`config.mk`:
```
export PLATFORM = ihp-sg13g2
export DESIGN_NAME = uart_link_ctrl
export DESIGN_NICKNAME = d
export VERILOG_FILES = /design/src/rtl/uart_link_ctrl.sv
export SDC_FILE = /design/constraint.sdc
export NUM_CORES = 1
export LEC_CHECK = 0
export BUFFER_PORTS_ARGS = -buffer_cell sg13g2_buf_2
export CAP_MARGIN = 30
export CORE_UTILIZATION = 50
export DETAILED_ROUTE_END_ITERATION = 10
export GPL_ROUTABILITY_DRIVEN = 1
export PLACE_DENSITY = 0.71
export SETUP_SLACK_MARGIN = 0.02
export SYNTH_ARGS = -nofsm -noshare
export SYNTH_HDL_FRONTEND = slang
export SYNTH_SLANG_ARGS = --single-unit
```
`constraint.sdc`:
```
create_clock -name clk -period 2.2 [get_ports clk]
set_input_delay 0.11 -clock clk [delete_from_list [all_inputs] [get_ports clk]]
set_output_delay 0.11 -clock clk [all_outputs]
set_load 0.01 [all_outputs]
```
`src/rtl/uart_link_ctrl.sv`:
```
// rtl/uart_link_ctrl.sv - UART register-port initiator with TX/RX byte FIFOs
//
// Purpose: programs the UART divisor and control registers, then polls status and
// moves bytes between two internal FIFOs and the UART TBR/RBR. Line error bits are
// captured from every status read into sticky err_flags.
//
// Ports:
//   clk, rst            clock, synchronous active-high reset
//   cfg_start/div/odd   level start of (re)initialisation; divisor; parity select
//   link_up             high once initialisation has completed, until rst
//   tx_data/valid/ready client push side of the TX FIFO
//   rx_data/valid/ready client pop side of the RX FIFO
//   err_flags, err_clr  sticky {FE,OE,PE}; clear (a same-cycle set wins)
//   u_read/u_write      registered one-cycle UART strobes
//   u_addr/u_wdata      UART register address and write data
//   u_rdata             UART read data, valid the cycle after u_read

module uart_link_fifo #(
   parameter int DEPTH = 8
) (
   input  logic       clk,
   input  logic       rst,
   input  logic       push_i,
   input  logic [7:0] data_i,
   input  logic       pop_i,
   output logic [7:0] head_o,
   output logic       full_o,
   output logic       empty_o
);
   localparam int AW = $clog2(DEPTH);

   logic [7:0]  mem_q [DEPTH];
   logic [AW:0] wr_ptr_q, wr_ptr_d;
   logic [AW:0] rd_ptr_q, rd_ptr_d;

   always_comb begin
      wr_ptr_d = wr_ptr_q;
      rd_ptr_d = rd_ptr_q;
      if (push_i) wr_ptr_d = wr_ptr_q + 1'b1;
      if (pop_i)  rd_ptr_d = rd_ptr_q + 1'b1;
   end

   always_ff @(posedge clk) begin
      if (rst) begin
         wr_ptr_q <= '0;
         rd_ptr_q <= '0;
      end else begin
         wr_ptr_q <= wr_ptr_d;
         rd_ptr_q <= rd_ptr_d;
      end
   end

   always_ff @(posedge clk) begin
      if (push_i) mem_q[wr_ptr_q[AW-1:0]] <= data_i;
   end

   // Extra pointer bit distinguishes full from empty when the indices match.
   assign head_o  = mem_q[rd_ptr_q[AW-1:0]];
   assign empty_o = (wr_ptr_q == rd_ptr_q);
   assign full_o  = (wr_ptr_q[AW] != rd_ptr_q[AW]) &&
                    (wr_ptr_q[AW-1:0] == rd_ptr_q[AW-1:0]);
endmodule

module uart_link_ctrl #(
   parameter int FIFO_DEPTH = 8
) (
   input  logic        clk,
   input  logic        rst,
   input  logic        cfg_start,
   input  logic [15:0] cfg_div,
   input  logic        cfg_odd,
   output logic        link_up,
   input  logic [7:0]  tx_data,
   input  logic        tx_valid,
   output logic        tx_ready,
   output logic [7:0]  rx_data,
   output logic        rx_valid,
   input  logic        rx_ready,
   output logic [2:0]  err_flags,
   input  logic        err_clr,
   output logic        u_read,
   output logic        u_write,
   output logic [1:0]  u_addr,
   output logic [7:0]  u_wdata,
   input  logic [7:0]  u_rdata
);
   localparam logic [1:0] A_CTL = 2'b00;
   localparam logic [1:0] A_BUF = 2'b01;
   localparam logic [1:0] A_DLO = 2'b10;
   localparam logic [1:0] A_DHI = 2'b11;

   typedef enum logic [3:0] {
      S_IDLE, S_W_LO, S_W_HI, S_W_CTL, S_POLL, S_P_WAIT, S_RD, S_RD_WAIT, S_WR
   } state_t;

   state_t      state_q, state_d;
   logic        u_read_q, u_read_d;
   logic        u_write_q, u_write_d;
   logic [1:0]  u_addr_q, u_addr_d;
   logic [7:0]  u_wdata_q, u_wdata_d;
   logic        link_up_q, link_up_d;
   logic [2:0]  err_q, err_d;
   logic        stat_vld_q, stat_vld_d;

   logic        tx_push, tx_pop, tx_full, tx_empty;
   logic [7:0]  tx_head;
   logic        rx_push, rx_pop, rx_full, rx_empty;

   assign tx_push = tx_valid && !tx_full;
   assign tx_pop  = (state_q == S_WR);
   assign rx_push = (state_q == S_RD_WAIT);
   assign rx_pop  = rx_ready && !rx_empty;

   uart_link_fifo #(.DEPTH(FIFO_DEPTH)) u_tx_fifo (
      .clk     (clk),
      .rst     (rst),
      .push_i  (tx_push),
      .data_i  (tx_data),
      .pop_i   (tx_pop),
      .head_o  (tx_head),
      .full_o  (tx_full),
      .empty_o (tx_empty)
   );

   uart_link_fifo #(.DEPTH(FIFO_DEPTH)) u_rx_fifo (
      .clk     (clk),
      .rst     (rst),
      .push_i  (rx_push),
      .data_i  (u_rdata),
      .pop_i   (rx_pop),
      .head_o  (rx_data),
      .full_o  (rx_full),
      .empty_o (rx_empty)
   );

   always_comb begin
      state_d = state_q;
      case (state_q)
         S_IDLE:    if (cfg_start) state_d = S_W_LO;
         S_W_LO:    state_d = S_W_HI;
         S_W_HI:    state_d = S_W_CTL;
         S_W_CTL:   state_d = S_POLL;
         S_POLL:    state_d = cfg_start ? S_W_LO : S_P_WAIT;
         S_P_WAIT: begin
            // Receive side first so the UART RBR is drained before it overruns.
            if (u_rdata[6] && !rx_full)       state_d = S_RD;
            else if (u_rdata[7] && !tx_empty) state_d = S_WR;
            else                              state_d = S_POLL;
         end
         S_RD:      state_d = S_RD_WAIT;
         S_RD_WAIT: state_d = S_POLL;
         S_WR:      state_d = S_POLL;
         default:   state_d = S_IDLE;
      endcase
   end

   // Strobes are decoded from the next state so the registered access lines up
   // with the state that owns it; read data then arrives in the following state.
   always_comb begin
      u_read_d  = 1'b0;
      u_write_d = 1'b0;
      u_addr_d  = u_addr_q;
      u_wdata_d = u_wdata_q;
      case (state_d)
         S_W_LO: begin
            u_write_d = 1'b1;
            u_addr_d  = A_DLO;
            u_wdata_d = cfg_div[7:0];
         end
         S_W_HI: begin
            u_write_d = 1'b1;
            u_addr_d  = A_DHI;
            u_wdata_d = cfg_div[15:8];
         end
         S_W_CTL: begin
            u_write_d = 1'b1;
            u_addr_d  = A_CTL;
            u_wdata_d = {2'b00, cfg_odd, 5'b00000};
         end
         S_POLL: begin
            u_read_d = 1'b1;
            u_addr_d = A_CTL;
         end
         S_RD: begin
            u_read_d = 1'b1;
            u_addr_d = A_BUF;
         end
         S_WR: begin
            u_write_d = 1'b1;
            u_addr_d  = A_BUF;
            u_wdata_d = tx_head;
         end
         default: ;
      endcase
   end

   // Error bits are taken from every status read, including one abandoned by a
   // restart from POLL, because the UART clears them on read.
   always_comb begin
      stat_vld_d = u_read_q && (u_addr_q == A_CTL);
      link_up_d  = link_up_q || (state_q == S_W_CTL);
      err_d      = err_clr ? 3'b000 : err_q;
      if (stat_vld_q) err_d = err_d | u_rdata[5:3];
   end

   always_ff @(posedge clk) begin
      if (rst) begin
         state_q    <= S_IDLE;
         u_read_q   <= 1'b0;
         u_write_q  <= 1'b0;
         u_addr_q   <= 2'b00;
         u_wdata_q  <= 8'h00;
         link_up_q  <= 1'b0;
         err_q      <= 3'b000;
         stat_vld_q <= 1'b0;
      end else begin
         state_q    <= state_d;
         u_read_q   <= u_read_d;
         u_write_q  <= u_write_d;
         u_addr_q   <= u_addr_d;
         u_wdata_q  <= u_wdata_d;
         link_up_q  <= link_up_d;
         err_q      <= err_d;
         stat_vld_q <= stat_vld_d;
      end
   end

   assign link_up   = link_up_q;
   assign err_flags = err_q;
   assign u_read    = u_read_q;
   assign u_write   = u_write_q;
   assign u_addr    = u_addr_q;
   assign u_wdata   = u_wdata_q;
   assign tx_ready  = !tx_full;
   assign rx_valid  = !rx_empty;
endmodule
```
# Word level (Yosys, flattened, before mapping)
# Memories as Yosys holds them, arrays and structs flattened. A register that Yosys moved wholly into a read port is not among the register bits.
# Index checks and enable logic that the tools add are counted.
# op_classes
n_eq_ne	20
n_reduce_logical	21
addsub	4
mux	19
bitwise	1
# ops
cell	count
one-hot mux 8 bit (4 select lines)	1
one-hot mux 4 bit (7 select lines)	1
equality test 4 x 3 -> 1 bit (second input constant)	6
two-way mux 3 bit	7
adder 4 x 1 -> 4 bit (second input constant)	4
equality test 4 x 2 -> 1 bit (second input constant)	4
two-way mux 4 bit	3
equality test 4 x 1 -> 1 bit (second input constant)	2
equality test 4 bit	2
equality test 4 bit (second input constant)	2
one-hot mux 2 bit (4 select lines)	1
nonzero test 4 bit	2
logical AND 1 bit	7
equality test 3 bit	2
two-way mux 1 bit	6
OR reduction 2 bit	3
zero test 1 bit	4
zero test 4 bit	1
OR reduction 4 bit	1
bitwise OR 3 bit	1
OR reduction 3 bit	1
zero test 2 bit	1
!= test 1 bit	2
logical OR 1 bit	1
# totals
out_inout_bits	26
ff_bits	37
memories	2
input_bits	39
elab_cells	79
ramBits	128
# memory_table
name	depth	width	read_ports	rd_ports_with_merged_regs	wr	line_no	rtl
u_rx_fifo.mem_q	8	8	1	1	1	32	logic [7:0] mem_q [DEPTH];
u_tx_fifo.mem_q	8	8	1	1	1	32	

# Depth between registers and ports, before layout
# Gate-level depths: netlist of run 1.
# depth
word_depth	9
depth_mapped	9
depth_no_buf	6

# Cells and area by module
# A second synthesis of run 1 with hierarchy kept.
# hier_totals
hier_cells	593
area_unflattened_um2	14667.4
# by_module_without_submodules
mod	seq_area_each_um2	instances	cells_each	area_per_inst_um2
uart_link_fifo	3674.2	2	219	6196.2
uart_link_ctrl	1028.8	1	155	2275.1

# Worst setup path before layout of run 1
# OpenSTA, ideal clock, no wires.
# synth_timing
kind	register to register
start	reg u_rx_fifo.wr_ptr_q[2]
end	reg u_wdata_q[5] (netlist: u_wdata[5])
stages_incl_launch_ff	9
arrival_ns	1.191
path_buffers	2
path_slack_ns	0.871
synth_period_minus_slack_ns	1.329
setup_time_ns	0.138
required_time_ns	2.062
path_cell_list	dfrbpq_1 buf_16 xnor2_1 nand4_1 a221oi_1 nand3_1 buf_4 mux2_1 a221oi_1
# synth_via
elab_chain_len	8
elab_cells_between_ends	12
classes_between	eq/ne: 5; mux: 3; reduce/logical: 4
# synth_lines
element	line_no	rtl
start: declaration	33	logic [AW:0] wr_ptr_q, wr_ptr_d;
start signal: assignment	48	wr_ptr_q <= wr_ptr_d;
equality test 3 bit (*)	61	(wr_ptr_q[AW-1:0] == rd_ptr_q[AW-1:0]);
logical AND 1 bit (*)	60	assign full_o = (wr_ptr_q[AW] != rd_ptr_q[AW]) &&
zero test 1 bit (*)	146	if (u_rdata[6] && !rx_full) state_d = S_RD;
logical AND 1 bit (*)	146	
two-way mux 4 bit (*)	146	
one-hot mux 4 bit (7 select lines) (*)	138	case (state_q)
equality test 4 bit (tied with other cells)	164	case (state_d)
one-hot mux 8 bit (4 select lines) or nonzero test 4 bit (tied branches)	--	
end signal: assignment	221	u_wdata_q <= u_wdata_d;
end: declaration	100	logic [7:0] u_wdata_q, u_wdata_d;
# Mark *: on every way between the ends. The rest lies on a longest branch, timed or not.
# A chain may end at the register's enable or synchronous reset.

==> flow_results.org, run 1 <==
** Run status
- The run finished, with violations left.
- The final reports fail on fanout limit.

** Floorplanning
- The die is 207 microns wide.
- The die covers 42900 sq um.
- Boundary Pins :: 65
- Area of the core :: 29200 sq um
- Tap insertion was completed with 0 tapcells.
- Chip Height :: 207 microns
- Site row count :: 45
- Initial core utilization :: 0.507

** CTS
- Clock slew at reported path FFs :: 30 ps
- Bufs on Longest Clock Path :: 3
- Post-cts gate resize count :: 0
- In this run the clock root is driven by a sg13g2_buf_8.
- Hold-fix buffers at CTS :: 28
- Number of buffers inserted to repair setup after CTS :: 0
- TritonCTS created 49 clock buffers.
- Clock tree from TritonCTS :: done
- CTS built an H-tree with a depth of 5.
- Insertion delay of the later-clocked pin in the worst-skew pair :: 370 ps
- Clock tree synthesis found a total of 171 sinks.

** Detailed routing
- Total Metal4 wirelength after detailed routing :: 380 microns
- Number of design-rule violations left by the first detailed-router iteration :: 263
- For this block, the routed nets add up to 25100 microns of wire.
- Vias per cell :: 5.71
- In the final routing, the length of wire on Metal2 measures 14400 microns.
- Routed via count :: 5273
- Post-route DRC :: 0
- Average wire per cell in the routed design :: 27.2 microns
- The routed design uses 10300 microns of Metal3 wire.
- Highest metal layer used by the detailed router :: Metal4
- Before antenna repair, the detailed router went through 4 iterations.
- The count of nets left with antenna violations once routing finished came out at 0.

** Yosys
- Largest area contributor in the synthesized netlist :: sg13g2_dfrbpq_1
- Sorting the synthesized cells by area gives the leading types as sg13g2_dfrbpq_1 57%, sg13g2_mux2_1 17%, sg13g2_mux4_1 8.2%.
- Post-synthesis share of cell area spent on and, or, nand and nor gates :: 0.0656
- For this run, the number of Yosys warnings is 1.
- The complex-gate fraction of the synthesized area was 0.0373.
- Mapped Cells :: 618
- The share of the Yosys chip area taken by registers is 0.565.
- Number of distinct library cell variants in the gate-level netlist after synthesis :: 34
- Dividing the synthesized area by the synthesized cell count gives 24.0 sq um.
- Synthesized cell area :: 14800 sq um
- Of the total synthesized cell area, the portion taken by XOR and XNOR cells is 0.0216.
- Count of state elements after synthesis :: 171
- Combinational family with the most area after synthesis :: multiplexers
- Synth top area share :: 0.565
- Multiplexer share of the synthesized area :: 0.256

** Timing
- Based on the critical path, the design can be clocked at up to 557 MHz.
- Setup violation total in the final timing report :: 0
- Setup repair after global routing left no endpoint under its margin.
- Final hold violation count :: 0
- Max-fanout violation count :: 1
- For the final routed database, the setup TNS stands at 0 ps.
- Dividing the final minimum period by the clock period gives 0.816.
- Worst slack on hold paths :: 16.1 ps
- Remaining max-slew budget at the tightest pin :: 0.819
- Final worst slack :: 406 ps
- Counting I/O delays and the setup requirement, the final critical path takes 1790 ps.
- Final number of max-transition violations :: 0
- Clock tree skew after final layout :: 6.64 ps
- At the pin with the least slew margin, the transition time is 454 ps.

** Placement
- At the end of routability-driven placement, the weighted congestion stood at 0.455.
- Post-detail-place hpwl :: 18300 microns
- OpenSTA, run right after detailed placement, puts the worst setup slack at 469 ps.
- Once placement completed, the tool counted placed cells totaling 835.
- Buffers placed on the I/O ports in this run total 64.

** Layout
- Excluding fillers, the count of instances in the completed layout stands at 923.
- Layout Utilization :: 0.627
- Antenna Cells :: 0
- The area growth from synthesis to layout is 23.7%.
- Net count, final :: 953
- Share of cells above drive strength 1 :: 0.130
- After filler insertion, the fill cell instance count of the layout stands at 1339.

** GRT
- Grt ovf :: 0
- Global Route Usage Sum :: 0.0803
- First-pass GRT wire length :: 39100 microns
- Maximum number of pins on one net before global-route repair :: 17
- The initial antenna violation count came to 0.
- Vias in the first global route :: 5741

** Power and ir drop
- In this run the static leakage power is 0.820 uW.
- P per Cell Area :: 452 nW/um^2
- Largest voltage drop on the vdd net :: 7080 uV

** Worst setup path
- Data arrival time of the critical path :: 1680 ps
- The worst setup path is captured at a primary output.
- Maximum fanout encountered on the critical timing path :: 7
- STA classifies the critical path startpoint as a flip-flop.
- By startpoint and endpoint, the worst setup path is classified as reg -> out.
- At the worst endpoint, the required time is 2090 ps.

** Worst hold path
- The min-delay analysis places its worst path in the category in -> reg.

** Flow run
- Count of maximum capacitance violations :: 0
metrics by stage:
step	instance area, sq um	power, uW
after floorplan	16100	4970
after global placement	16300	5070
after detailed placement	16300	5100
after CTS	18300	8300
after global routing	18300	8500
final	18300	8280
synthesized netlist by cell type (all sizes together):
library cell,number
xnor2,10
a21oi,25
xor2,12
mux4,32
nor4,7
nand2b,3
nand4,9
nor3,5
or2,4
nor2,38
and2,2
dlygate4sd2,1
dlygate4sd1,1
nand3,5
nor2b,12
tiehi,1
inv,22
dfrbpq,171
a221oi,12
nand2,25
or4,2
a22oi,4
buf,60
and4,1
mux2,142
o21ai,12
layer usage:
layer	global-route usage	vias up
Metal5	0	-
Metal4	0.000828	0
Metal3	0.120	67
Metal2	0.209	2411
Metal1	-	2795
cell families after synthesis:
kind of cell,after synthesis
AOI/OAI and AO/OA,53
xor gates and xnor gates,22
buffers and inverters,84
DFF,171
muxes,174
other,1
and+or+nand+nor,113
cell usage in the layout, fill, tap and decap left out, drive strengths merged:
| cell | instances |
|---|---|
| a21oi | 25 |
| a221oi | 12 |
| a22oi | 4 |
| and2 | 2 |
| and4 | 1 |
| buf | 158 |
| dfrbpq | 171 |
| dlygate4sd3 | 28 |
| inv | 33 |
| mux2 | 142 |
| mux4 | 32 |
| nand2 | 25 |
| nand2b | 3 |
| nand3 | 5 |
| nand4 | 9 |
| nor2 | 38 |
| nor2b | 12 |
| nor3 | 5 |
| nor4 | 7 |
| o21ai | 12 |
| or2 | 4 |
| or4 | 2 |
| tiehi | 171 |
| xnor2 | 10 |
| xor2 | 12 |
critical path, cell delays in order, from the launching register on:
cell,delay [ps]
sg13g2_dfrbpq_1,360
sg13g2_buf_1,380
sg13g2_mux4_1,320
sg13g2_mux2_1,150
sg13g2_buf_2,100
layout make-up:
type                       count  area, sq um  area share
clock buffer                  49         1500      0.0821
timing repair buffer         137         1380      0.0754
multi-input combinational    362         5640       0.308
inverter                      22          122     0.00663
clock inverter                11         59.9     0.00327
sequential                   171         8380       0.457
tie                          171         1240      0.0677
path summary, 6_finish.rpt:
kind                                      startpoint  depth (start not counted)  slack (ps)                 endpoint
hold / removal                            cfg_div[0]                          4          20  u_wdata[0]$_SDFFE_PP0P_
setup reg to reg  u_tx_fifo.rd_ptr_q[1]$_SDFFE_PP0P_                          8         430  u_wdata[7]$_SDFFE_PP0P_
hold reg to reg               u_addr[1]$_SDFFE_PP0P_                          1         270    stat_vld_q$_SDFF_PP0_
setup / recovery                           flip-flop                          4         410               rx_data[7]
where the power goes:
part	internal, uW	switching [uW]
clock network	2170	1010
logic	288	211
registers	4510	92.0
registers in the layout, summed over array words and instances (netlist names), 2 cells and up, named ones only:
name / count
u_wdata: 8
u_rx_fifo.rd_ptr_q: 4
u_tx_fifo.mem_q: 64
state_q: 4
u_addr: 2
u_tx_fifo.rd_ptr_q: 4
err_flags: 3
u_rx_fifo.mem_q: 64
u_rx_fifo.wr_ptr_q: 4
u_tx_fifo.wr_ptr_q: 4
Power figures use the tool's default switching activity.
==> run 2, diff against run 1 <==
==> constraint.sdc (replaced) <==
create_clock -name clk -period 1.77 [get_ports clk]
set_input_delay 0.0885 -clock clk [delete_from_list [all_inputs] [get_ports clk]]
set_output_delay 0.0885 -clock clk [all_outputs]
set_load 0.01 [all_outputs]
==> flow_results.org, run 2 (synthesis gave the netlist of run 1 again) <==
** Worst setup path
- The critical path goes through xnor2_1 > nand4_1 > a221oi_1 > buf_1 > o21ai_1 > buf_4 > buf_2 > a21oi_1 > a221oi_1.
- Data arrival time of the critical path :: 1850 ps (+170 ps)
- Crit path capture type :: flip-flop
- Among the stages of the critical path, the cell type that occurs most often is sg13g2_a221oi_1.
- The largest driver fanout on the critical path is 8 (+1).
- The delay contributed by the slowest stage of the critical path came to 260 ps (-120 ps).
- Required time of the worst setup path :: 2010 ps (-80 ps)
- CP max-delay cell :: sg13g2_dfrbpq_1
- The worst setup path is launched from a flip-flop.
- The critical path is of the reg -> reg type.

** Layout
- Area growth from synthesis to layout :: 25.3%
- The number of antenna repair diodes was 0 (unchanged).
- The top cell types in the final layout, fill and taps aside, are 171 x sg13g2_dfrbpq_1, 171 x sg13g2_tiehi, 142 x sg13g2_mux2_1, 77 x sg13g2_buf_2, 37 x sg13g2_nor2_1.
- The final-stage net count is 968 (+1.6%).
- The share of layout cells above drive strength 1 is 0.146 (+0.0160).

** CTS
- The clock slew at the register clock pins of the worst setup and hold paths is 30 ps (about the same).
- Root buf cell :: sg13g2_buf_8
- Cts bufs inserted :: 49 (unchanged)
- Number of H-tree levels :: 5 (unchanged)
- The worst-skew pair later-pin latency came to 370 ps (about the same).
- The clock tree buffer depth is 3 (unchanged).
- TritonCTS built the clock tree.
- The total number of clock tree sinks is 171 (unchanged).

** GRT
- Most crowded layer after global routing :: Metal2
- The Metal3 track demand over resource is 0.125 (+0.00463).
- Global routing usage on Metal2 :: 0.209 (unchanged)
- The routing usage on Metal4 was 0.00145 (+0.000621).
- The global-route wire length before repair is 40200 microns (+2.6%).
- The initial antenna violation count came to 0 (unchanged).
- Global Route Usage Sum :: 0.0817 (+0.00144)
- Maximum number of pins on one net before global-route repair :: 17 (unchanged)
- The overflow left after global routing came to 0 (unchanged).
- Vias in the first global route :: 5810 (+1.2%)

** Power and ir drop
- The leakage power summed over all cells was 0.801 uW (-2.3%).
- Overall power of the completed layout :: 10300 uW (+25%)
- Largest voltage drop on the vdd net :: 6480 uV (-8.5%)
- The ratio of total power to cell area was 556 nW/um^2 (+23%).

** Placement
- Port Buf Inserts :: 64 (unchanged)
- Post-detail-place hpwl :: 17800 microns (-2.9%)
- Final RePlAce weighted congestion :: 0.451 (-0.73%)

** Timing
- Final number of max-transition violations :: 0 (unchanged)
- Minimum clock period :: 1610 ps
- Max-fanout violation count :: 1 (unchanged)
- Dividing the final minimum period by the clock period gives 0.909.
- Timing would allow up to 621 MHz.
- Final sum of negative setup slack :: 0 ps (unchanged)
- Remaining max-slew budget at the tightest pin :: 0.828 (+0.00895)
- Setup violation total in the final timing report :: 0 (unchanged)
- Final hold violation count :: 0 (unchanged)
- RSZ-0062 raised after global routing :: false
- Transition time at the pin with the least slew margin :: 431 ps (-22.4 ps)
- Clock tree skew after final layout :: 5.26 ps (-1.38 ps)

** Floorplanning
- Area of the core :: 29200 sq um (unchanged)
- The well tap count is 0 (unchanged).
- The chip height came to 207 microns (unchanged).
- Die Width :: 207 microns (unchanged)
- Site row count :: 45 (unchanged)
- The full die area came to 42900 sq um (unchanged).
- The starting density of the core is 0.507 (unchanged).
- The number of top-level pins is 65 (unchanged).

** Detailed routing
- The detailed-route via count is 5383 (+2.1%).
- The number of DRC violations after detailed-routing iteration 0 was 258 (-1.9%).
- The average via count per standard cell is 5.74 (+0.45%).
- The number of detailed-route iterations in the first pass was 4 (unchanged).
- Total detailed-routing wirelength :: 25700 microns (+2.2%)
- The post-detailed-route DRC marker count was 0 (unchanged).
- Final antenna-violating net count :: 0 (unchanged)
- The detail-routed net length per standard cell was 27.4 microns (+0.61%).

** Run status
- Failing checks :: fanout limit
- Status :: finished, violations left

** Flow run
- The max capacitance violation total is 0 (unchanged).

** Worst hold path
- Class of the worst hold path :: in -> reg
==> run 2: area by class of cell <==
class,count,area (sq um)
clock buffers,49,1500
clock inverters,11,59.9
fillers,1361,10700
inverters,22,122
multi-input cells,362,5640
flip-flops and latches,171,8380
tie cells,171,1240
repair buffers,152,1620
==> run 2: final timing paths <==
kind	to	startpoint	cells past startpoint	slack [ps]
worst max-delay path	u_wdata[6]$_SDFFE_PP0P_	u_rx_fifo.wr_ptr_q[1]$_SDFFE_PP0P_	9	160
worst min-delay path	u_wdata[3]$_SDFFE_PP0P_	cfg_div[3]	4	20
worst max register to register	u_wdata[6]$_SDFFE_PP0P_	u_rx_fifo.wr_ptr_q[1]$_SDFFE_PP0P_	9	160
worst min register to register	stat_vld_q$_SDFF_PP0_	u_read$_SDFF_PP0_	2	270
==> run 2: metrics by stage <==
stage	setup WS (ps)	util	instances	hold WS (ps)	instance area, sq um
after CTS	101	0.634	933	5.06	18500
after global routing	21.4	0.635	938	9.17	18600
after global placement	186	0.560	837	263	16400
final	161	0.635	938	20.7	18600
after floorplan	441	-	788	206	16100
after detailed placement	131	0.560	837	267	16400
==> run 2: power breakdown <==
part / total [uW] / internal (uW) / switching, uW
Clock: 3960 / 2700 / 1260
Combinational: 639 / 372 / 266
Sequential: 5710 / 5600 / 109
==> run 2: routing by layer <==
layer / share of wire / wire length (microns)
Metal2: 0.55 / 14200
Metal3: 0.42 / 10800
Metal4: 0.027 / 683
Metal5: 0.00054 / 14
==> run 2: what timing repair did <==
| item | 4_1_cts | 5_1_grt |
|---|---|---|
| hold endpoints to repair | 115 | 0 |
| hold buffers | 36 | 0 |
| endpoints found under the setup margin | 0 | 12 |
| setup buffers | 0 | 5 |
| resized for setup | 0 | 1 |
==> run 2: critical path, delay by kind of cell (launching register included) <==
family	cells	cell delay (ps)
AO/OA/AOI/OAI	4	490
XOR/XNOR	1	150
buffers and inverters	3	360
flip-flops	1	260
AND/OR/NAND/NOR	1	210
